[src/rtl/m_imem_loader_if.sv]
// Byte-stream input and instruction-memory write port of the boot loader.
// The slave modport is the loader side; the master modport is the stream source / memory side.
interface m_imem_loader_if #(
    parameter int ADDR_W = 10
);
    logic              w_in_valid;
    logic [7:0]        w_in_data;
    logic              w_in_ready;
    logic              w_we;
    logic [ADDR_W-1:0] w_waddr;
    logic [31:0]       w_wdata;
    logic              w_cpu_rst;
    logic              w_done;
    logic              w_err;

    modport master (
        output w_in_valid, w_in_data,
        input  w_in_ready, w_we, w_waddr, w_wdata, w_cpu_rst, w_done, w_err
    );

    modport slave (
        input  w_in_valid, w_in_data,
        output w_in_ready, w_we, w_waddr, w_wdata, w_cpu_rst, w_done, w_err
    );
endinterface

[src/rtl/m_imem_loader.sv]
// Boot loader: byte stream (16-bit LE word count, then LE words) -> sequential imem writes.
// One byte per cycle; write pulse one cycle after the 4th byte; core reset released after last commit.
module m_imem_loader #(
    parameter int ADDR_W = 10
) (
    input  logic                  w_clk,
    input  logic                  w_rst,
    m_imem_loader_if.slave        bus
);
    typedef enum logic [2:0] {S_CNT0, S_CNT1, S_DATA, S_DONE, S_ERR} state_t;

    localparam logic [16:0] CAP = 17'd1 << ADDR_W;

    state_t            state_q, state_d;
    logic [15:0]       cnt_q, cnt_d;
    logic [ADDR_W:0]   widx_q, widx_d;
    logic [1:0]        bidx_q, bidx_d;
    logic [23:0]       asm_q, asm_d;
    logic              ready_q, ready_d;
    logic              we_q, we_d;
    logic [ADDR_W-1:0] waddr_q, waddr_d;
    logic [31:0]       wdata_q, wdata_d;
    logic              cpu_rst_q, cpu_rst_d;
    logic              done_q, done_d;
    logic              err_q, err_d;

    logic              xfer;
    logic [ADDR_W:0]   widx_inc;
    logic [16:0]       n_full;

    assign xfer     = bus.w_in_valid & ready_q;
    assign widx_inc = widx_q + 1'b1;
    assign n_full   = {1'b0, bus.w_in_data, cnt_q[7:0]};

    always_comb begin
        state_d = state_q;
        cnt_d   = cnt_q;
        widx_d  = widx_q;
        bidx_d  = bidx_q;
        asm_d   = asm_q;
        we_d    = 1'b0;
        waddr_d = waddr_q;
        wdata_d = wdata_q;

        case (state_q)
            S_CNT0: begin
                if (xfer) begin
                    cnt_d[7:0] = bus.w_in_data;
                    state_d    = S_CNT1;
                end
            end
            S_CNT1: begin
                if (xfer) begin
                    cnt_d[15:8] = bus.w_in_data;
                    widx_d      = '0;
                    bidx_d      = '0;
                    if (n_full == 17'd0) begin
                        state_d = S_DONE;
                    end else if (n_full > CAP) begin
                        state_d = S_ERR;
                    end else begin
                        state_d = S_DATA;
                    end
                end
            end
            S_DATA: begin
                if (xfer) begin
                    bidx_d = bidx_q + 2'd1;
                    // Bytes arrive LSB first, so shift new bytes in from the top.
                    asm_d  = {bus.w_in_data, asm_q[23:8]};
                    if (bidx_q == 2'd3) begin
                        we_d    = 1'b1;
                        waddr_d = widx_q[ADDR_W-1:0];
                        wdata_d = {bus.w_in_data, asm_q};
                        widx_d  = widx_inc;
                        if (17'(widx_inc) == {1'b0, cnt_q}) begin
                            state_d = S_DONE;
                        end
                    end
                end
            end
            default: begin
            end
        endcase

        ready_d   = (state_d == S_CNT0) || (state_d == S_CNT1) || (state_d == S_DATA);
        done_d    = (state_d == S_DONE);
        err_d     = (state_d == S_ERR);
        // Release the core one cycle after done, so the final write has committed.
        cpu_rst_d = ~done_q;
    end

    always_ff @(posedge w_clk) begin
        if (w_rst) begin
            state_q   <= S_CNT0;
            cnt_q     <= '0;
            widx_q    <= '0;
            bidx_q    <= '0;
            asm_q     <= '0;
            ready_q   <= 1'b1;
            we_q      <= 1'b0;
            waddr_q   <= '0;
            wdata_q   <= '0;
            cpu_rst_q <= 1'b1;
            done_q    <= 1'b0;
            err_q     <= 1'b0;
        end else begin
            state_q   <= state_d;
            cnt_q     <= cnt_d;
            widx_q    <= widx_d;
            bidx_q    <= bidx_d;
            asm_q     <= asm_d;
            ready_q   <= ready_d;
            we_q      <= we_d;
            waddr_q   <= waddr_d;
            wdata_q   <= wdata_d;
            cpu_rst_q <= cpu_rst_d;
            done_q    <= done_d;
            err_q     <= err_d;
        end
    end

    assign bus.w_in_ready = ready_q;
    assign bus.w_we       = we_q;
    assign bus.w_waddr    = waddr_q;
    assign bus.w_wdata    = wdata_q;
    assign bus.w_cpu_rst  = cpu_rst_q;
    assign bus.w_done     = done_q;
    assign bus.w_err      = err_q;
endmodule

[src/flat_wrapper.sv]
// flat-port wrapper written by rule: the top's interface ports become plain ports
module m_imem_loader_flat 
#(
    parameter int ADDR_W = 10
)
  (w_clk, w_rst, bus_w_in_valid, bus_w_in_data, bus_w_in_ready, bus_w_we, bus_w_waddr, bus_w_wdata, bus_w_cpu_rst, bus_w_done, bus_w_err);
  m_imem_loader_if #(.ADDR_W(ADDR_W)) bus_i ();
  input  logic w_clk;
  input  logic w_rst;
  input wire logic [$bits(bus_i.w_in_valid)-1:0] bus_w_in_valid;
  input wire logic [$bits(bus_i.w_in_data)-1:0] bus_w_in_data;
  output wire logic [$bits(bus_i.w_in_ready)-1:0] bus_w_in_ready;
  output wire logic [$bits(bus_i.w_we)-1:0] bus_w_we;
  output wire logic [$bits(bus_i.w_waddr)-1:0] bus_w_waddr;
  output wire logic [$bits(bus_i.w_wdata)-1:0] bus_w_wdata;
  output wire logic [$bits(bus_i.w_cpu_rst)-1:0] bus_w_cpu_rst;
  output wire logic [$bits(bus_i.w_done)-1:0] bus_w_done;
  output wire logic [$bits(bus_i.w_err)-1:0] bus_w_err;
  assign bus_i.w_in_valid = bus_w_in_valid;
  assign bus_i.w_in_data = bus_w_in_data;
  assign bus_w_in_ready = bus_i.w_in_ready;
  assign bus_w_we = bus_i.w_we;
  assign bus_w_waddr = bus_i.w_waddr;
  assign bus_w_wdata = bus_i.w_wdata;
  assign bus_w_cpu_rst = bus_i.w_cpu_rst;
  assign bus_w_done = bus_i.w_done;
  assign bus_w_err = bus_i.w_err;
  m_imem_loader #(.ADDR_W(ADDR_W)) u_core (.w_clk(w_clk), .w_rst(w_rst), .bus(bus_i));
endmodule
[config.mk]
export PLATFORM = ihp-sg13g2
export DESIGN_NAME = m_imem_loader_flat
export DESIGN_NICKNAME = d
export VERILOG_FILES = /design/src/rtl/m_imem_loader_if.sv /design/src/rtl/m_imem_loader.sv /design/src/flat_wrapper.sv
export SDC_FILE = /design/constraint.sdc
export NUM_CORES = 1
export LEC_CHECK = 0
export BUFFER_PORTS_ARGS = -buffer_cell sg13g2_buf_2
export CAP_MARGIN = 20
export CORE_ASPECT_RATIO = 1.25
export CORE_UTILIZATION = 35
export DETAILED_ROUTE_END_ITERATION = 12
export GPL_ROUTABILITY_DRIVEN = 1
export MAX_ROUTING_LAYER = Metal4
export PLACE_DENSITY = 0.55
export SLEW_MARGIN = 20
export SYNTH_ARGS = -nofsm -noshare
export SYNTH_HDL_FRONTEND = slang
export SYNTH_SLANG_ARGS = --single-unit
[constraint.sdc]
create_clock -name w_clk -period 1.93 [get_ports w_clk]
set_input_delay 0.193 -clock w_clk [delete_from_list [all_inputs] [get_ports w_clk]]
set_output_delay 0.193 -clock w_clk [all_outputs]
set_load 0.01 [all_outputs]
==> impl_metrics.tcl, run 1 <==
set metrics [dict create \
    status "complete, but fails checks" \
    violations "fanout limit" \
    start_util_pct 35.6 \
    post_cts_resized 0 \
    drt-pass1-iter-count 4 \
    syn_to_final_growth_pct 20.5 \
    tapCellCount 0 \
    grt_usage_pct 8.52 \
    cts_tree "done" \
    utilization_pct 42.9 \
    antenna_found_initial 0 \
    vias 3951 \
    ios 58 \
    clk_latency_ns 0.30 \
    grt_overflow_total 0 \
    yosysUniqueCellTypes 35 \
    path_max_fanout 8 \
    finalSetupTns_ns 0 \
    timing.hold.worst.class "in2reg" \
    cts_made_buffers 17 \
    ys_seq_area_share_pct 55.8 \
    place.gp.congestion 0.580 \
    crit_path_end_kind "flop" \
    clock_skew_ns 0.00420 \
    grtUsagemetal2_pct 15.9 \
    dieArea_um2 38400 \
    cp.required_ns 2.10 \
    synth_cells 556 \
    use_metal4_pct 0.0701 \
    grt_use_metal3_pct 9.37 \
    synth_seq_cells 103 \
    relSlewSlack_pct 88.2 \
    drt-wirelength-per-cell_um 22.7 \
    fmax_mhz 654 \
    power_density_nw_per_um2 457 \
    min_period_ns 1.53 \
    cts_sinks 103 \
    ant_nets 0 \
    drc 0 \
    drv_fanout 1 \
    slew_violations 0 \
    nets 743 \
    finalSetupViolCount 0 \
    yosys_warnings 1 \
    worst_pin_slew_ns 0.296 \
    rsz0062_at_grt "no" \
    hpwl_um 13100 \
    hold_ws_ns 0.0895 \
    die_width_um 179 \
    syn_area_per_cell_um2 16.3 \
    diodes 0 \
    synth_flop_cell "dfrbpq_1" \
    hold_viol_final 0 \
    cap_violations 0 \
    routed_via_density 5.35 \
    cts_setup_buffers 0 \
    grt_start_max_net_pins 17 \
    h-tree-depth 4 \
    initialDrtViolationCount 163 \
    synth_area_um2 9040 \
    final_layout_size_suffix_gt1_share_pct 11.4 \
    core_um2 25400 \
    stdcell_count 739 \
    path_class "reg2reg" \
    rows 47 \
    grt_pass1_wl_um 26700 \
    crit_arrival_ns 1.70 \
    die_height_um 215 \
    first_global_vias 4163 \
    top_usage_layer "Metal2" \
    root_buffer "buf_8" \
    power_leakage_uw 0.949 \
    place_inst 713 \
    post-route-period-util_pct 79.2 \
    routed_wl_um 16800 \
    cts_buffer_depth 2 \
    cts_hold_buf 0 \
    start_kind "flop" \
    peakVddDrop_v 0.0179 \
    numPortBuffers 57 \
    clkTransAtPathRegs_ns 0.03 \
]
[routing by layer]
| layer | wire [um] | vias to the layer above | part of all wire (%) |
|---|---|---|---|
| Metal5 | 0 | - | 0 |
| Metal4 | 144 | 0 | 0.86 |
| Metal3 | 6960 | 14 | 41 |
| Metal2 | 9700 | 1759 | 58 |
| Metal1 | - | 2178 | - |
[worst max-delay path: stages (launching register included)]
cell and delay (ns):
dfrbpq_1 0.20, nand3b_1 0.29, nor3_2 0.16, buf_1 0.20
buf_1 0.20, buf_1 0.19, nand2_1 0.10, a21oi_1 0.07
[synthesized netlist by cell type, types with 4 or more instances]
cell type,count,area (um2)
nand3_1,9,81.6
inv_1,8,43.5
or2_1,5,45.4
buf_1,23,167
nor2_1,24,174
buf_2,11,99.8
a22oi_1,7,75.9
nand2b_1,14,127
and2_1,6,54.4
nand2_1,170,1230
nand4_1,4,43.5
a21oi_1,94,853
nor3_1,7,63.5
buf_4,6,87.1
dfrbpq_1,103,5050
o21ai_1,25,227
xnor2_1,5,72.6
[power by group]
group	switching, uW	internal [uW]
logic	110	52.3
registers	18.0	2920
clock network	627	1250
[final cells by class]
| cell class | count | area (um2) |
|---|---|---|
| fillers | 1595 | 14500 |
| flip-flops and latches | 103 | 5050 |
| multi-input cells | 398 | 3420 |
| repair buffers | 100 | 831 |
| clock buffers | 17 | 749 |
| tie cells | 103 | 748 |
| inverters | 9 | 50.8 |
| clock inverters | 9 | 49.0 |
[layout by cell type, fill, tap and decap left out, types with 4 or more instances in the layout]
| master | netlist | final |
|---|---|---|
| nand2_1 | 170 | 170 |
| dfrbpq_1 | 103 | 103 |
| tiehi | 1 | 103 |
| a21oi_1 | 94 | 94 |
| buf_2 | 11 | 58 |
| buf_1 | 23 | 42 |
| o21ai_1 | 25 | 25 |
| nor2_1 | 24 | 24 |
| inv_1 | 8 | 17 |
| buf_16 | 2 | 16 |
| nand2b_1 | 14 | 14 |
| nand3_1 | 9 | 9 |
| nor3_1 | 7 | 7 |
| a22oi_1 | 7 | 7 |
| and2_1 | 6 | 6 |
| xnor2_1 | 5 | 5 |
| or2_1 | 5 | 5 |
| nand4_1 | 4 | 4 |
[flip-flops by register name (all words and copies together), names as in the netlist, 2 cells and up]
name,cells
u_core.bus.w_wdata,32
u_core.state_q,3
u_core.bus.w_waddr,10
u_core.cnt_q,16
u_core.asm_q,24
u_core.widx_q,11
u_core.bidx_q,2
[logic make-up after synthesis]
| family | after synthesis | synth area share, % |
|---|---|---|
| buffers and inverters | 54 | 6.26 |
| other | 1 | 0.0803 |
| AOI/OAI and AO/OA | 128 | 13.1 |
| xor gates and xnor gates | 7 | 1.12 |
| and+or+nand+nor | 262 | 23.4 |
| DFF | 103 | 55.8 |
| muxes | 1 | 0.201 |
[worst paths after layout]
| path | from | end | slack, ns | cells past startpoint |
|---|---|---|---|---|
| setup / recovery | u_core.state_q[2]$_SDFF_PP0_ | u_core.bus.w_wdata[17]$_SDFFE_PP0P_ | 0.40 | 7 |
| setup reg to reg | u_core.state_q[2]$_SDFF_PP0_ | u_core.bus.w_wdata[17]$_SDFFE_PP0P_ | 0.40 | 7 |
| hold / removal | w_rst | u_core.state_q[1]$_SDFF_PP0_ | 0.09 | 2 |
| hold reg to reg | u_core.bidx_q[1]$_SDFFE_PP0P_ | u_core.bidx_q[1]$_SDFFE_PP0P_ | 0.29 | 2 |
[stage by stage]
stage	cell area [um2]	total power (uW)	setup WS, ns
3_3_place_gp	10100	3120	0.441
6_report	10900	4980	0.402
2_1_floorplan	9780	3070	0.607
4_1_cts	10900	5030	0.424
5_1_grt	10900	5140	0.259
3_5_place_dp	10100	3120	0.414
No activity file was read; power rests on OpenSTA's default activity.
==> inputs of run 2 (changes only) <==
PLACE_DENSITY = 0.57   (was 0.55)
clock period = 1.3 ns   (was 1.93 ns; I/O delays follow)
==> impl_metrics.tcl, run 2 (synthesis gave the netlist of run 1 again) <==
set metrics [dict create \
    path_class "reg2reg" \
    cts_made_buffers 17 \
    rows 47 \
    rsz0062_at_grt "yes" \
    cts_sinks 103 \
    core_um2 25400 \
    grt_overflow_total 0 \
    drt-pass1-iter-count 4 \
    place_area_um2 10400 \
    design_area_um2 11400 \
    diodes 0 \
    path_max_fanout 6 \
    numPortBuffers 57 \
    hpwl_um 13900 \
    fillerInstances 1585 \
    violations "fanout limit" \
    die_height_um 215 \
    cts_tree "done" \
    final_layout_size_suffix_gt1_share_pct 15.4 \
    hold_viol_final 0 \
    start_kind "flop" \
    initialDrtViolationCount 145 \
    final_cell_mix "nand2_1 (170), dfrbpq_1 (103), tiehi (103)" \
    drc 0 \
    first_global_vias 4214 \
    drv_fanout 1 \
    vias 4137 \
    routed_via_density 5.27 \
    power_density_nw_per_um2 649 \
    ant_nets 0 \
    dieArea_um2 38400 \
    pre_cts_slack_ns -0.0547 \
    timing.hold.worst.class "in2reg" \
    power_leakage_uw 0.922 \
    nets 789 \
    reg2reg_slack_ns 0.0004 \
    final_common_cell "nand2_1" \
    crit_arrival_ns 1.48 \
    die_width_um 179 \
    syn_to_final_growth_pct 26.4 \
    clkTransAtPathRegs_ns 0.03 \
    crit_path_end_kind "flop" \
    cp.required_ns 1.48 \
    drt-wirelength-per-cell_um 21.8 \
    relSlewSlack_pct 86.9 \
    status "complete, but fails checks" \
    utilization_pct 45.0 \
    start_util_pct 35.6 \
    hp-start "w_rst" \
    root_buffer "buf_8" \
    hold_depth 2 \
    setup_ws_ns 0.000431 \
    slew_violations 0 \
    grt_pass1_wl_um 26900 \
    antenna_found_initial 0 \
    routed_wl_um 17100 \
    peakVddDrop_v 0.0343 \
    finalSetupViolCount 0 \
    place_inst 751 \
    place.gp.congestion 0.582 \
    hold_ws_ns 0.0137 \
    reg2regPathDepth 7 \
    cts_buffer_depth 2 \
    grt_start_max_net_pins 17 \
    ios 58 \
    clk_latency_ns 0.31 \
    cts_hold_buf 0 \
    worstReg2RegStart "u_core.widx_q[0]$_SDFFE_PP0P_" \
    clock_skew_ns 0.0218 \
    cap_violations 0 \
    tapCellCount 0 \
    crit_start "u_core.widx_q[0]$_SDFFE_PP0P_" \
    min_period_ns 1.30 \
    fmax_mhz 769 \
    largest_reg_flops 32 \
    min_to "u_core.asm_q[20]$_SDFFE_PP0P_" \
    h-tree-depth 4 \
    stdcell_count 785 \
    post-route-period-util_pct 100 \
    r2r-end "u_core.bus.w_done$_SDFF_PP0_" \
    grt_usage_pct 8.47 \
    worst_pin_slew_ns 0.329 \
]
## run 2: metrics by stage
stage | TNS (ns) | total power, uW
6_report | 0 | 7410
5_1_grt | -0.307 | 7620
4_1_cts | 0 | 7460
3_5_place_dp | -0.0547 | 4650
3_3_place_gp | 0 | 4650
2_1_floorplan | 0 | 4560
## run 2: area by class of cell
type / instances / area, um2 / area share, %
sequential: 103 / 5050 / 44.2
multi-input combinational: 398 / 3470 / 30.4
timing repair buffer: 146 / 1300 / 11.4
clock buffer: 17 / 749 / 6.56
tie: 103 / 748 / 6.54
inverter: 9 / 54.4 / 0.476
clock inverter: 9 / 49.0 / 0.429
## run 2: timing repair
| item | 4_1_cts | 5_1_grt |
|---|---|---|
| resized for setup | 3 | 30 |
| pin swaps | 6 | 7 |
| endpoints found under the setup margin | 1 | 56 |
| gates cloned | 0 | 0 |
| setup buffers | 2 | 6 |
## run 2: worst max-delay path, stage by stage, from the launching register on
cell	delay (ns)
dfrbpq_1	0.20
and3_2	0.19
and4_1	0.24
nor2_2	0.07
nor4_2	0.16
nand4_1	0.14
buf_2	0.12
a21oi_2	0.07
## run 2: per-layer routing
metal	part of all wire (%)	track usage, %	routed length (um)
Metal3	39	8.63	6660
Metal4	1.3	0	230
Metal5	0	-	0
Metal2	60	16.7	10200
## run 2: worst max path at each step
stage	slack [ns]	end
floorplan	0.003	u_core.state_q[0]$_SDFF_PP0_
global placement	0.008	u_core.bus.w_done$_SDFF_PP0_
detailed placement	-0.05	u_core.bus.w_done$_SDFF_PP0_
CTS	0.002	u_core.bus.w_done$_SDFF_PP0_
global route	-0.1	u_core.bus.w_done$_SDFF_PP0_
finish	0.0004	u_core.bus.w_done$_SDFF_PP0_
## run 2: power by group
group	internal [uW]	total [uW]	switching [uW]
Clock	1860	2790	923
Combinational	96.2	272	176
Sequential	4330	4350	17.7
==> inputs of run 3 (changes only) <==
RECOVER_POWER = 25   (was not set)
==> impl_metrics.tcl, run 3 (synthesis gave the netlist of run 1 again) <==
set metrics [dict create \
    cts_buffer_depth 2 \
    cts_made_buffers 17 \
    drt-wirelength-per-cell_um 21.7 \
    antenna_found_initial 0 \
    violations "fanout limit" \
    drv_fanout 1 \
    final_layout_size_suffix_gt1_share_pct 11.2 \
    reg2regPathDepth 7 \
    rows 47 \
    numPortBuffers 57 \
    die_width_um 179 \
    grt_usage_pct 8.47 \
    die_height_um 215 \
    routed_wl_um 17000 \
    cp.required_ns 1.48 \
    drt-pass1-iter-count 4 \
    initialDrtViolationCount 133 \
    hold_depth 2 \
    dieArea_um2 38400 \
    design_area_um2 11400 \
    hpwl_um 13900 \
    cts_tree "done" \
    largest_reg_flops 32 \
    cts_sinks 103 \
    fillerInstances 1588 \
    path_max_fanout 6 \
    ios 58 \
    pre_cts_slack_ns -0.0547 \
    vias 4117 \
    setup_ws_ns 0.00169 \
    power_density_nw_per_um2 652 \
    worst_pin_slew_ns 0.298 \
    hold_viol_final 0 \
    syn_to_final_growth_pct 25.7 \
    nets 789 \
    cap_violations 0 \
    layout.area.seq_um2 5050 \
    routed_via_density 5.24 \
    relSlewSlack_pct 88.1 \
    clk_latency_ns 0.31 \
    status "complete, but fails checks" \
    crit_arrival_ns 1.47 \
    slowest_delay_ns 0.24 \
    finalSetupTns_ns 0 \
    h-tree-depth 4 \
    post-route-period-util_pct 99.9 \
    first_global_vias 4214 \
    core_um2 25400 \
    grt_overflow_total 0 \
    grt_pass1_wl_um 26900 \
    start_util_pct 35.6 \
    diodes 0 \
    path_class "reg2reg" \
    timing.hold.worst.class "in2reg" \
    final_common_cell "nand2_1" \
    power_leakage_uw 0.922 \
    clkTransAtPathRegs_ns 0.03 \
    fmax_mhz 770 \
    final_cell_mix "nand2_1 (170), dfrbpq_1 (103), tiehi (103)" \
    root_buffer "buf_8" \
    drc 0 \
    slew_violations 0 \
    crit_path_end_kind "flop" \
    min_period_ns 1.30 \
    start_kind "flop" \
    place.gp.congestion 0.582 \
    place_area_um2 10400 \
    ant_nets 0 \
    grt_start_max_net_pins 17 \
    slowest_stage "and4_1" \
    clock_skew_ns 0.0214 \
    rsz0062_at_grt "yes" \
    peakVddDrop_v 0.0343 \
    utilization_pct 44.7 \
    finalSetupViolCount 0 \
    tapCellCount 0 \
    multi_input_area_um2 3470 \
    crit_chain "and3_2 -> and4_1 -> nor2_2 -> nor4_2 -> nand4_1 -> buf_2 -> a21oi_2" \
    hold_ws_ns 0.0168 \
]
[run 3: cell types whose count changed in the layout (fill, tap and decap cells not counted)]
cell	previous run	this run
buf_1	63	96
buf_2	74	41
[run 3: path summary, 6_finish.rpt]
check | from | to | slack [ns]
worst max-delay path | u_core.widx_q[0]$_SDFFE_PP0P_ | u_core.bus.w_done$_SDFF_PP0_ | 0.002
worst min-delay path | w_rst | u_core.asm_q[20]$_SDFFE_PP0P_ | 0.02
worst max register to register | u_core.widx_q[0]$_SDFFE_PP0P_ | u_core.bus.w_done$_SDFF_PP0_ | 0.002
worst min register to register | u_core.bus.w_wdata[22]$_SDFFE_PP0P_ | u_core.bus.w_wdata[22]$_SDFFE_PP0P_ | 0.29
[run 3: report_power, final]
part / internal [uW] / switching, uW / total [uW]
logic: 95.8 / 175 / 271
clock network: 1860 / 923 / 2790
registers: 4330 / 18.0 / 4350
total: 6290 / 1120 / 7410
[run 3: through the flow]
step / total power [uW] / cells
2_1_floorplan: 4560 / 658
3_3_place_gp: 4650 / 751
3_5_place_dp: 4650 / 751
4_1_cts: 7460 / 779
5_1_grt: 7620 / 785
6_report: 7410 / 785
[run 3: critical path: cells and delay by family, from the launching register on]
kind	cells	cell delay, ns
and+or+nand+nor	5	0.80
AOI/OAI and AO/OA	1	0.07
DFF	1	0.20
buffers and inverters	1	0.12
[run 3: timing repair]
action                     in CTS  in global routing
hold buffers                    0                  0
setup buffers                   2                  6
resized for setup               3                 30
pin swaps                       6                  7
setup endpoints to repair       1                 56
[run 3: area by class of cell]
type                    count  share of cell area, %
flip-flops and latches    103                   44.4
repair buffers            146                   11.0
clock inverters             9                  0.431
tie cells                 103                   6.58
multi-input cells         398                   30.6
inverters                   9                  0.479
clock buffers              17                   6.59
[run 3: routing by layer]
layer	vias up	wire, um	global-route usage (%)
Metal1	2270	-	-
Metal2	1795	10200	16.7
Metal5	-	0	-
Metal4	0	255	0
Metal3	52	6550	8.63
